### src/rtl/snn_inference_ctrl.sv
// Inference sequencer for one integrate-and-fire network: clears the network,
// rate-codes inputs for N timesteps, drains latency, counts outputs, picks a winner.
module snn_inference_ctrl #(
    parameter int NUM_INPUTS    = 4,
    parameter int NUM_OUTPUTS   = 2,
    parameter int RATE_WIDTH    = 8,
    parameter int STEP_WIDTH    = 16,
    parameter int CNT_WIDTH     = 16,
    parameter int SETTLE_CYCLES = 2,
    parameter int DRAIN_CYCLES  = 2,
    parameter int IDX_WIDTH     = (NUM_OUTPUTS > 1) ? $clog2(NUM_OUTPUTS) : 1
) (
    input  logic                              clk,
    input  logic                              rst,
    input  logic                              start,
    input  logic                              abort,
    input  logic [NUM_INPUTS*RATE_WIDTH-1:0]  rates,
    input  logic [STEP_WIDTH-1:0]             num_steps,
    output logic                              busy,
    output logic                              done,
    output logic                              net_rst,
    output logic [NUM_INPUTS-1:0]             net_spike_in,
    input  logic [NUM_OUTPUTS-1:0]            net_spike_out,
    output logic [NUM_OUTPUTS*CNT_WIDTH-1:0]  spike_count,
    output logic [IDX_WIDTH-1:0]              winner,
    output logic                              winner_valid,
    output logic [2:0]                        dbg_state_o
);

    typedef enum logic [2:0] {S_IDLE, S_CLEAR, S_RUN, S_DRAIN, S_DONE} state_e;

    // One phase counter serves CLEAR, RUN and DRAIN; wide enough for all three.
    localparam int PW = (STEP_WIDTH > 16) ? STEP_WIDTH : 16;
    localparam state_e AFTER_RUN = (DRAIN_CYCLES > 0) ? S_DRAIN : S_DONE;

    state_e                          state_q, state_d;
    logic [PW-1:0]                   cnt_q, cnt_d;
    logic [NUM_INPUTS*RATE_WIDTH-1:0] rates_q;
    logic [STEP_WIDTH-1:0]           steps_q;
    logic [RATE_WIDTH-1:0]           acc_q [NUM_INPUTS];
    logic [RATE_WIDTH-1:0]           acc_d [NUM_INPUTS];
    logic [CNT_WIDTH-1:0]            count_q [NUM_OUTPUTS];
    logic [CNT_WIDTH-1:0]            count_d [NUM_OUTPUTS];
    logic [NUM_INPUTS-1:0]           spike_q, spike_d;
    logic [IDX_WIDTH-1:0]            winner_q, winner_d;
    logic                            valid_q, valid_d;
    logic                            busy_q, done_q, net_rst_q;
    logic                            accept;
    logic [RATE_WIDTH:0]             sum_v;
    logic [CNT_WIDTH-1:0]            best_v;

    always_comb begin
        state_d = state_q;
        cnt_d   = cnt_q;
        accept  = 1'b0;
        unique case (state_q)
            S_IDLE: begin
                if (start && !abort) begin
                    state_d = S_CLEAR;
                    cnt_d   = '0;
                    accept  = 1'b1;
                end
            end
            S_CLEAR: begin
                if (cnt_q == PW'(SETTLE_CYCLES - 1)) begin
                    cnt_d   = '0;
                    state_d = (steps_q != '0) ? S_RUN : AFTER_RUN;
                end else begin
                    cnt_d = cnt_q + PW'(1);
                end
            end
            S_RUN: begin
                if (cnt_q == PW'(steps_q) - PW'(1)) begin
                    cnt_d   = '0;
                    state_d = AFTER_RUN;
                end else begin
                    cnt_d = cnt_q + PW'(1);
                end
            end
            S_DRAIN: begin
                if (cnt_q == PW'(DRAIN_CYCLES - 1)) begin
                    cnt_d   = '0;
                    state_d = S_DONE;
                end else begin
                    cnt_d = cnt_q + PW'(1);
                end
            end
            S_DONE:  state_d = S_IDLE;
            default: state_d = S_IDLE;
        endcase
        if (abort && state_q != S_IDLE) state_d = S_IDLE;
    end

    // Spikes are computed for the cycle about to be entered, so they appear registered in RUN.
    always_comb begin
        spike_d = '0;
        sum_v   = '0;
        for (int i = 0; i < NUM_INPUTS; i++) begin
            acc_d[i] = acc_q[i];
            if (accept) begin
                acc_d[i] = '0;
            end else if (state_d == S_RUN) begin
                sum_v      = {1'b0, acc_q[i]} + {1'b0, rates_q[i*RATE_WIDTH +: RATE_WIDTH]};
                spike_d[i] = sum_v[RATE_WIDTH];
                acc_d[i]   = sum_v[RATE_WIDTH-1:0];
            end
        end
    end

    always_comb begin
        for (int j = 0; j < NUM_OUTPUTS; j++) begin
            count_d[j] = count_q[j];
            if (accept) begin
                count_d[j] = '0;
            end else if ((state_q == S_RUN || state_q == S_DRAIN) && net_spike_out[j] &&
                         count_q[j] != {CNT_WIDTH{1'b1}}) begin
                count_d[j] = count_q[j] + CNT_WIDTH'(1);
            end
        end
        winner_d = winner_q;
        valid_d  = valid_q;
        best_v   = count_d[0];
        if (accept) begin
            winner_d = '0;
            valid_d  = 1'b0;
        end else if (state_d == S_DONE) begin
            winner_d = '0;
            for (int j = 1; j < NUM_OUTPUTS; j++) begin
                if (count_d[j] > best_v) begin
                    best_v   = count_d[j];
                    winner_d = IDX_WIDTH'(j);
                end
            end
            valid_d = (best_v != '0);
        end
    end

    always_ff @(posedge clk) begin
        if (rst) begin
            state_q   <= S_IDLE;
            cnt_q     <= '0;
            rates_q   <= '0;
            steps_q   <= '0;
            spike_q   <= '0;
            winner_q  <= '0;
            valid_q   <= 1'b0;
            busy_q    <= 1'b0;
            done_q    <= 1'b0;
            net_rst_q <= 1'b1;
            for (int i = 0; i < NUM_INPUTS; i++) acc_q[i] <= '0;
            for (int j = 0; j < NUM_OUTPUTS; j++) count_q[j] <= '0;
        end else begin
            state_q   <= state_d;
            cnt_q     <= cnt_d;
            if (accept) begin
                rates_q <= rates;
                steps_q <= num_steps;
            end
            spike_q   <= spike_d;
            winner_q  <= winner_d;
            valid_q   <= valid_d;
            busy_q    <= (state_d != S_IDLE);
            done_q    <= (state_d == S_DONE);
            net_rst_q <= (state_d == S_IDLE || state_d == S_CLEAR || state_d == S_DONE);
            for (int i = 0; i < NUM_INPUTS; i++) acc_q[i] <= acc_d[i];
            for (int j = 0; j < NUM_OUTPUTS; j++) count_q[j] <= count_d[j];
        end
    end

    always_comb begin
        for (int j = 0; j < NUM_OUTPUTS; j++) spike_count[j*CNT_WIDTH +: CNT_WIDTH] = count_q[j];
    end

    assign busy         = busy_q;
    assign done         = done_q;
    assign net_rst      = net_rst_q;
    assign net_spike_in = spike_q;
    assign winner       = winner_q;
    assign winner_valid = valid_q;
    assign dbg_state_o  = state_q;

endmodule

### config.mk
export PLATFORM = asap7
export DESIGN_NAME = snn_inference_ctrl
export DESIGN_NICKNAME = d
export VERILOG_FILES = /design/src/rtl/snn_inference_ctrl.sv
export SDC_FILE = /design/constraint.sdc
export NUM_CORES = 1
export LEC_CHECK = 0
export BUFFER_PORTS_ARGS = -buffer_cell BUFx4_ASAP7_75t_R
export CORE_ASPECT_RATIO = 0.6
export CORE_MARGIN = 2.5
export CORE_UTILIZATION = 60
export CORNER = TC
export DETAILED_ROUTE_END_ITERATION = 6
export GPL_ROUTABILITY_DRIVEN = 0
export PLACE_DENSITY = 0.83
export REMOVE_ABC_BUFFERS = 1
export SETUP_SLACK_MARGIN = 15.0
export SKIP_LAST_GASP = 1
export SYNTH_ARGS = -nofsm -noshare
export SYNTH_HDL_FRONTEND = slang
export SYNTH_SLANG_ARGS = --single-unit
### constraint.sdc
# times in ps, capacitances in fF
create_clock -name clk -period 562 [get_ports clk]
set_input_delay 168.6 -clock clk [delete_from_list [all_inputs] [get_ports clk]]
set_output_delay 168.6 -clock clk [all_outputs]
set_load 0.5 [all_outputs]
# Word-level counts from Yosys, hierarchy flattened
# Memories as Yosys holds them, arrays and structs flattened.
# Index checks and enable logic that the tools add are counted.
# op_classes
n_addsub	8
mul	0
div_mod_pow	0
magnitude_cmp	1
eq_ne	11
shifts	0
n_mux	38
n_bitwise	7
reduce_logical	21
# ops
cell	count
two-way mux 16 bit	12
two-way mux 8 bit	12
adder 16 x 1 -> 16 bit (second input constant)	3
one-hot mux 16 bit (3 select lines)	1
adder 8 x 8 -> 9 bit	4
!= test 16 bit (second input constant)	2
nonzero test 16 bit	2
equality test 16 x 1 -> 1 bit (second input constant)	1
equality test 16 bit	1
greater-than comparator 16 bit	1
subtractor 16 x 1 -> 16 bit (second input constant)	1
two-way mux 3 bit	5
one-hot mux 3 bit (4 select lines)	1
equality test 3 x 2 -> 1 bit (second input constant)	3
nonzero test 3 bit	3
two-way mux 1 bit	7
equality test 3 x 1 -> 1 bit (second input constant)	2
logical AND 1 bit	6
logical NOT 3 bit	2
bitwise OR 1 bit	6
OR reduction 2 bit	2
equality test 3 bit (second input constant)	1
logical OR 1 bit	3
OR reduction 3 bit	1
4 further kinds	4
# totals
reg_bits	76
latch_bits	0
ramBits	64
romBits	0
in_bits	54
out_inout_bits	44
wordCells	98
mem_count	2
# mem_list
memory	depth	width	read_ports	rd_clocked_by_memory_dff	wr	line_no	text
acc_q	4	8	4	0	4	40	logic [RATE_WIDTH-1:0] acc_q [NUM_INPUTS];
count_q	2	16	2	0	2	42	logic [CNT_WIDTH-1:0] count_q [NUM_OUTPUTS];

# Depth between registers and ports, before layout
# Gate-level depths: netlist of the first run.
# depth
ltp_word	11
ltp_mapped	16
mapped_depth_nobuf	16

# Worst setup path after synthesis of the first run
# OpenSTA, ideal clock, no wires.
# synth_timing
kind	in2reg
from	input abort
to	register cnt_q[14]
setup_time_ps	17.3
arrival_time_ps	524.2
required_ps	544.7
setup_slack_ps	20.5
stages	10
path_buffers	0
path_cell_list	INVx2 > AO21x1 > NAND3x1 > OR4x1 > OR3x1 > OR3x1 > OR3x1 > OR5x1 > XOR2x2 > AND2x2
# synth_via
elab_chain_len	4
# synth_rtl
item	line_no	text
from (decl)	16	input logic abort,
logical NOT 1 bit	58	if (start && !abort) begin
logical AND 1 bit	58	
!= test 2 bit (no line)	-	
AND reduction 2 bit (no line)	-	
to (signal assigned)	154	cnt_q <= cnt_d;
to (decl)	37	logic [PW-1:0] cnt_q, cnt_d;
# Every way passes these cells.
# A chain may end at the register's enable or synchronous reset.

==> results of run 1 <==
## cell families after synthesis
logic type                 after synthesis
and+or+nand+nor                        356
xor gates and xnor gates                51
AOI/OAI and AO/OA                      178
buffers and inverters                  185
adders and majority gates               37
DFF                                    140
## state kept, by name, summed over array words and instances (netlist names)
signal and cells:
winner_valid 1, busy 1, acc_q 32, net_rst 1, net_spike_in 4, cnt_q 16
done 1, rates_q 32, count_q 32, steps_q 16, winner 1, dbg_state_o 3
## critical path, cell delays in order, from the launching register on
cell and delay [ps]:
DFFHQNx1 82, OR5x1 74, OR5x1 78, BUFx3 39
OR2x2 30, OR3x1 30, AO21x1 22, AOI21x1 13
OA21x2 27, AO221x1 30, AO31x2 27, OA21x2 22
## final timing paths
kind	startpoint	endpoint	slack, ps	depth (start not counted)
setup / recovery	count_q[0][21]$_SDFF_PP0_	winner_valid$_SDFFE_PP0P_	74	11
hold / removal	acc_q[1][7]$_SDFFE_PP0P_	net_spike_in[1]$_SDFF_PP0_	71	2
setup reg to reg	count_q[0][21]$_SDFF_PP0_	winner_valid$_SDFFE_PP0P_	74	11
hold reg to reg	acc_q[1][7]$_SDFFE_PP0P_	net_spike_in[1]$_SDFF_PP0_	71	2
## layout make-up
class                           instances  area, um^2  share of cell area, %
Clock buffer                           22       4.957                  3.619
Multi-Input combinational cell        622       69.53                  50.77
Inverter                              134       5.876                  4.290
Tap cell                               78       2.274                  1.661
Sequential cell                       140       40.82                  29.81
Clock inverter                         10       1.677                  1.224
Timing Repair Buffer                  117       11.82                  8.633
## metal layers
| metal | track usage, % | share of wire, % |
|---|---|---|
| M2 | 19.96 | 42 |
| M3 | 13.44 | 43 |
| M4 | 2.931 | 12 |
| M5 | 2.158 | 3.2 |
| M6 | 0 | 0 |
| M7 | 0 | 0 |
## through the flow
| step | instance area [um^2] | cells |
|---|---|---|
| finish | 137.0 | 1123 |
| global route | 137.0 | 1123 |
| CTS | 137.0 | 1123 |
| detailed placement | 130.3 | 1091 |
| global placement | 130.3 | 1091 |
| floorplan | 116.2 | 896 |
## layout by cell type, fill, tap and decap left out, types with 26 or more instances in the layout
cell | Yosys | final
NOR2x1 | 45 | 45
DFFHQNx1 | 140 | 140
AND2x2 | 32 | 32
OA21x2 | 26 | 26
AND3x1 | 56 | 56
OR2x2 | 45 | 45
INVx1 | 133 | 133
BUFx4 | 0 | 98
NAND2x1 | 73 | 73
XNOR2x2 | 30 | 30
OR3x1 | 29 | 29
OA211x2 | 78 | 78
## power by group through the flow
stage | registers (W) | clock network [W] | logic (W)
6_report | 0.000315 | 0.000332 | 0.0000842
5_1_grt | 0.000315 | 0.000342 | 0.0000880
4_1_cts | 0.000315 | 0.000332 | 0.0000845
3_5_place_dp | 0.000325 | 0 | 0.0000842
3_3_place_gp | 0.000325 | 0 | 0.0000833
2_1_floorplan | 0.000324 | 0 | 0.0000666
==> results.sh, run 1 <==
export IMPL_start_util_pct=62.73
export IMPL_period_minus_slack_ps=488.5
export IMPL_peakVddDrop_v=0.002955
export IMPL_layout_nets=1109
export IMPL_cp_data_required_time_ps=632
export IMPL_fp_coreArea_um2=191.6
export IMPL_yosys_area_share_simple_pct=28.13
export IMPL_die_h_um=15.96
export IMPL_routedWlPerCell_um=2.175
export IMPL_hold_class="flop to flop"
export IMPL_cts_buffer_depth=2
export IMPL_gr_usage_all_layers_pct=7.833
export IMPL_layout_drive_gt1_share_pct=38.85
export IMPL_synth_distinct_cells=42
export IMPL_drc_errors=0
export IMPL_finClkSkew_ps=6.274
export IMPL_ctsHoldBuffers=0
export IMPL_routed_wirelength_um=2443
export IMPL_yosys_top_cells_area="DFFHQNx1, OA211x2, NAND2x1"
export IMPL_synth_top_area_share_pct=33.96
export IMPL_hold_slack_ps=70.88
export IMPL_synth_compound_area_share_pct=17.43
export IMPL_cts_resized=0
export IMPL_p_leak_nw=138.9
export IMPL_cts_root_buffer_cell="BUFx4"
export IMPL_switching_share_pct=24.68
export IMPL_synth_xor_area_share_pct=6.853
export IMPL_synth_avg_cell_area_um2=0.1269
export IMPL_yosysSeqAreaShare_pct=33.96
export IMPL_maxCapViolations=0
export IMPL_ant_nets=0
export IMPL_slew_headroom_pct=59.87
export IMPL_grt_ovfl_total=0
export IMPL_crit_fanout=8
export IMPL_drt_pass1_iter_count=4
export IMPL_totalPowerFinal_w=0.0007315
export IMPL_tritoncts="built"
export IMPL_hpwlAfterDp_um=1878
export IMPL_avgViaCountPerCell=7.646
export IMPL_share_seq_of_total_power_pct=43.1
export IMPL_grt_pass1_vias=7589
export IMPL_rsz0062_at_grt="no"
export IMPL_ys_flop_type="DFFHQNx1"
export IMPL_clk_pin_slew_worst_paths_ps=16
export IMPL_synth_seq_cells=140
export IMPL_dr_first_iter_drc_count=246
export IMPL_pre_cts_ws_ps=15.64
export IMPL_yosys_area_top_type="DFFHQNx1"
export IMPL_ys_top_cells_by_count="DFFHQNx1, INVx1, OA211x2, NAND2x1, AND3x1"
export IMPL_final_util_pct=71.48
export IMPL_synth_comb_area_leader="simple AND/OR/NAND/NOR gates"
export IMPL_die_w_um=23.27
export IMPL_power_density_nw_per_um2=5340
export IMPL_die_area_um2=371.5
export IMPL_synthCells=947
export IMPL_p_int_w=0.0005508
export IMPL_timing_final_ws_setup_ps=73.53
export IMPL_hold_viol=0
export IMPL_switching_power_w=0.0001805
export IMPL_p_comb_share_pct=11.5
export IMPL_worst_pin_slew_ps=128.4
export IMPL_cts_max_level=4
export IMPL_pwr_share_clk_pct=45.4
export IMPL_yosysMostFrequentCell="DFFHQNx1"
export IMPL_clk_latency_ps=85
export IMPL_cts_sinks=140
export IMPL_cts_buffers=17
export IMPL_vias=8587
export IMPL_synth_warnings=1
export IMPL_critPathCaptureType="flop"
export IMPL_clock_fmax_ghz=2.047
export IMPL_synthAdderAreaFrac_pct=5.434
export IMPL_diodes=0
export IMPL_num_rows=39
export IMPL_crit_type="flop to flop"
export IMPL_finalSetupTns_ps=0
export IMPL_io_pins=98
export IMPL_status="finished, final reports clean"
export IMPL_wl_m2_um=1019
export IMPL_grt_pass1_wl_um=3866
export IMPL_cp_arrival_ps=558
export IMPL_synth_area_um2=120.2
export IMPL_route_m4_wl_um=300
export IMPL_setup_viol=0
export IMPL_port_buffers=97
export IMPL_grt_max_degree=60
export IMPL_synthArstFlopShare_pct=0
export IMPL_m3_length_um=1044
export IMPL_cts_setup_buffers=0
export IMPL_slew_violations=0
export IMPL_fillers=952
export IMPL_area_delta_synth_final_pct=13.95
export IMPL_startpoint_type="flop"
export IMPL_final_period_utilization_pct=86.92
No activity file was read; power rests on OpenSTA's default activity.
==> run 2, diff against run 1 <==
--- a/config.mk
+++ b/config.mk
@@ -6,13 +6,15 @@
 export NUM_CORES = 1
 export LEC_CHECK = 0
 export BUFFER_PORTS_ARGS = -buffer_cell BUFx4_ASAP7_75t_R
+export CAP_MARGIN = 20
 export CORE_ASPECT_RATIO = 0.6
 export CORE_MARGIN = 2.5
 export CORE_UTILIZATION = 60
 export CORNER = TC
 export DETAILED_ROUTE_END_ITERATION = 6
 export GPL_ROUTABILITY_DRIVEN = 0
-export PLACE_DENSITY = 0.83
+export GPL_TIMING_DRIVEN = 0
+export PLACE_DENSITY = 0.87
 export REMOVE_ABC_BUFFERS = 1
 export SETUP_SLACK_MARGIN = 15.0
 export SKIP_LAST_GASP = 1
==> results.sh, run 2 (same netlist as run 1, synthesis figures left out) <==
export IMPL_status="finished, final reports clean"
export IMPL_finalSetupTns_ps=0
export IMPL_clk_pin_slew_worst_paths_ps=15
export IMPL_peakVddDrop_v=0.002215
export IMPL_die_area_um2=371.5
export IMPL_fp_coreArea_um2=191.6
export IMPL_switching_share_pct=24.14
export IMPL_hold_viol=0
export IMPL_share_seq_of_total_power_pct=45.0
export IMPL_drc_errors=0
export IMPL_grt_ovfl_total=0
export IMPL_period_minus_slack_ps=525.7
export IMPL_clock_fmax_ghz=1.902
export IMPL_cts_buffer_depth=2
export IMPL_rsz0062_at_grt="no"
export IMPL_vias=8726
export IMPL_crit_type="flop to flop"
export IMPL_p_comb_share_pct=12.6
export IMPL_cts_root_buffer_cell="BUFx4"
export IMPL_cp_arrival_ps=597
export IMPL_die_h_um=15.96
export IMPL_io_pins=98
export IMPL_drt_pass1_iter_count=4
export IMPL_slew_violations=0
export IMPL_power_density_nw_per_um2=5134
export IMPL_clk_latency_ps=85
export IMPL_totalPowerFinal_w=0.0007011
export IMPL_maxCapViolations=0
export IMPL_dr_first_iter_drc_count=189
export IMPL_switching_power_w=0.0001693
export IMPL_cts_max_level=4
export IMPL_layout_nets=1107
export IMPL_ant_nets=0
export IMPL_p_int_w=0.0005317
export IMPL_routedWlPerCell_um=2.299
export IMPL_worst_pin_slew_ps=152.8
export IMPL_cts_buffers=17
export IMPL_cts_sinks=140
export IMPL_finClkSkew_ps=5.520
export IMPL_pwr_share_clk_pct=42.4
export IMPL_mostFrequentLayoutCell="DFFHQNx1"
export IMPL_hpwlAfterDp_um=2005
export IMPL_pre_cts_ws_ps=-36.83
export IMPL_num_rows=39
export IMPL_slew_headroom_pct=52.25
export IMPL_start_util_pct=62.73
export IMPL_crit_fanout=15
export IMPL_hold_class="flop to flop"
export IMPL_final_period_utilization_pct=93.55
export IMPL_area_delta_synth_final_pct=13.61
export IMPL_timing_final_ws_setup_ps=36.25
export IMPL_diodes=0
export IMPL_avgViaCountPerCell=7.791
export IMPL_top_regs="acc_q x32, count_q x32, rates_q x32"
export IMPL_final_cell_mix="DFFHQNx1, INVx1, BUFx4, OA211x2, NAND2x1"
export IMPL_grt_pass1_wl_um=3999
export IMPL_cp_data_required_time_ps=633
export IMPL_port_buffers=97
export IMPL_die_w_um=23.27
export IMPL_critPathCaptureType="flop"
export IMPL_routed_wirelength_um=2575
export IMPL_grt_pass1_vias=7732
export IMPL_p_leak_nw=140.1
export IMPL_tritoncts="built"
export IMPL_layout_drive_gt1_share_pct=38.77
export IMPL_startpoint_type="flop"
export IMPL_grt_max_degree=44
export IMPL_gr_usage_all_layers_pct=8.251
export IMPL_setup_viol=0
-- run 2: layout make-up --
cell class / instances / area [um^2]
clock buffer: 25 / 4.709
inverter: 134 / 5.890
timing repair buffer: 115 / 12.76
multi-input combinational: 622 / 69.53
tap: 78 / 2.274
clock inverter: 6 / 0.5686
sequential: 140 / 40.82
fill: 944 / 55.07
-- run 2: through the flow --
| step | utilization, % | cell area (um^2) | instances | hold slack (ps) |
|---|---|---|---|---|
| floorplan | - | 116.2 | 896 | 67.36 |
| finish | 71.26 | 136.6 | 1120 | 70.56 |
| CTS | 71.26 | 136.6 | 1120 | 69.91 |
| detailed placement | 68.46 | 131.2 | 1088 | 69.63 |
| global placement | 67.01 | 128.4 | 1071 | 69.16 |
| global route | 71.26 | 136.6 | 1120 | 72.32 |
-- run 2: what timing repair did --
action | in CTS | in global routing
hold buffers | 0 | 0
gates resized for setup | 0 | 0
setup endpoints to repair | 2 | 0
setup buffers | 1 | 0
-- run 2: critical path, cell delays in order (launching register included) --
cell and delay [ps]:
DFFHQNx1 95, AND3x1 45, NAND3x1 59, BUFx6f 39, BUFx6f 26, BUFx10 30
NAND2x1 10, OA21x2 33, XOR2x2 38, OA21x2 21, OA21x2 23, AO221x1 31
AO31x2 30, OA21x2 24
-- run 2: final timing paths --
path / startpoint / to / slack, ps / cells past startpoint
max: dbg_state_o[1]$_SDFF_PP0_ / winner_valid$_SDFFE_PP0P_ / 36 / 13
min: winner_valid$_SDFFE_PP0P_ / winner_valid$_SDFFE_PP0P_ / 71 / 2
max reg2reg: dbg_state_o[1]$_SDFF_PP0_ / winner_valid$_SDFFE_PP0P_ / 36 / 13
min reg2reg: winner_valid$_SDFFE_PP0P_ / winner_valid$_SDFFE_PP0P_ / 71 / 2
-- run 2: metal layers --
| layer | GRT usage, % | vias up | wire [um] |
|---|---|---|---|
| M1 | - | 3318 | - |
| M2 | 20.16 | 4688 | 1010 |
| M3 | 14.34 | 641 | 1117 |
| M4 | 3.839 | 79 | 365 |
| M5 | 2.232 | 0 | 81 |
| M6 | 0 | 0 | 0 |
| M7 | 0 | - | 0 |
-- run 2: power by group through the flow --
stage	logic, W	clock network (W)	registers (W)
after floorplan	0.0000666	0	0.000324
after global placement	0.0000859	0	0.000325
after detailed placement	0.0000878	0	0.000325
after CTS	0.0000882	0.000298	0.000316
after global routing	0.0000920	0.000309	0.000316
final	0.0000884	0.000297	0.000316
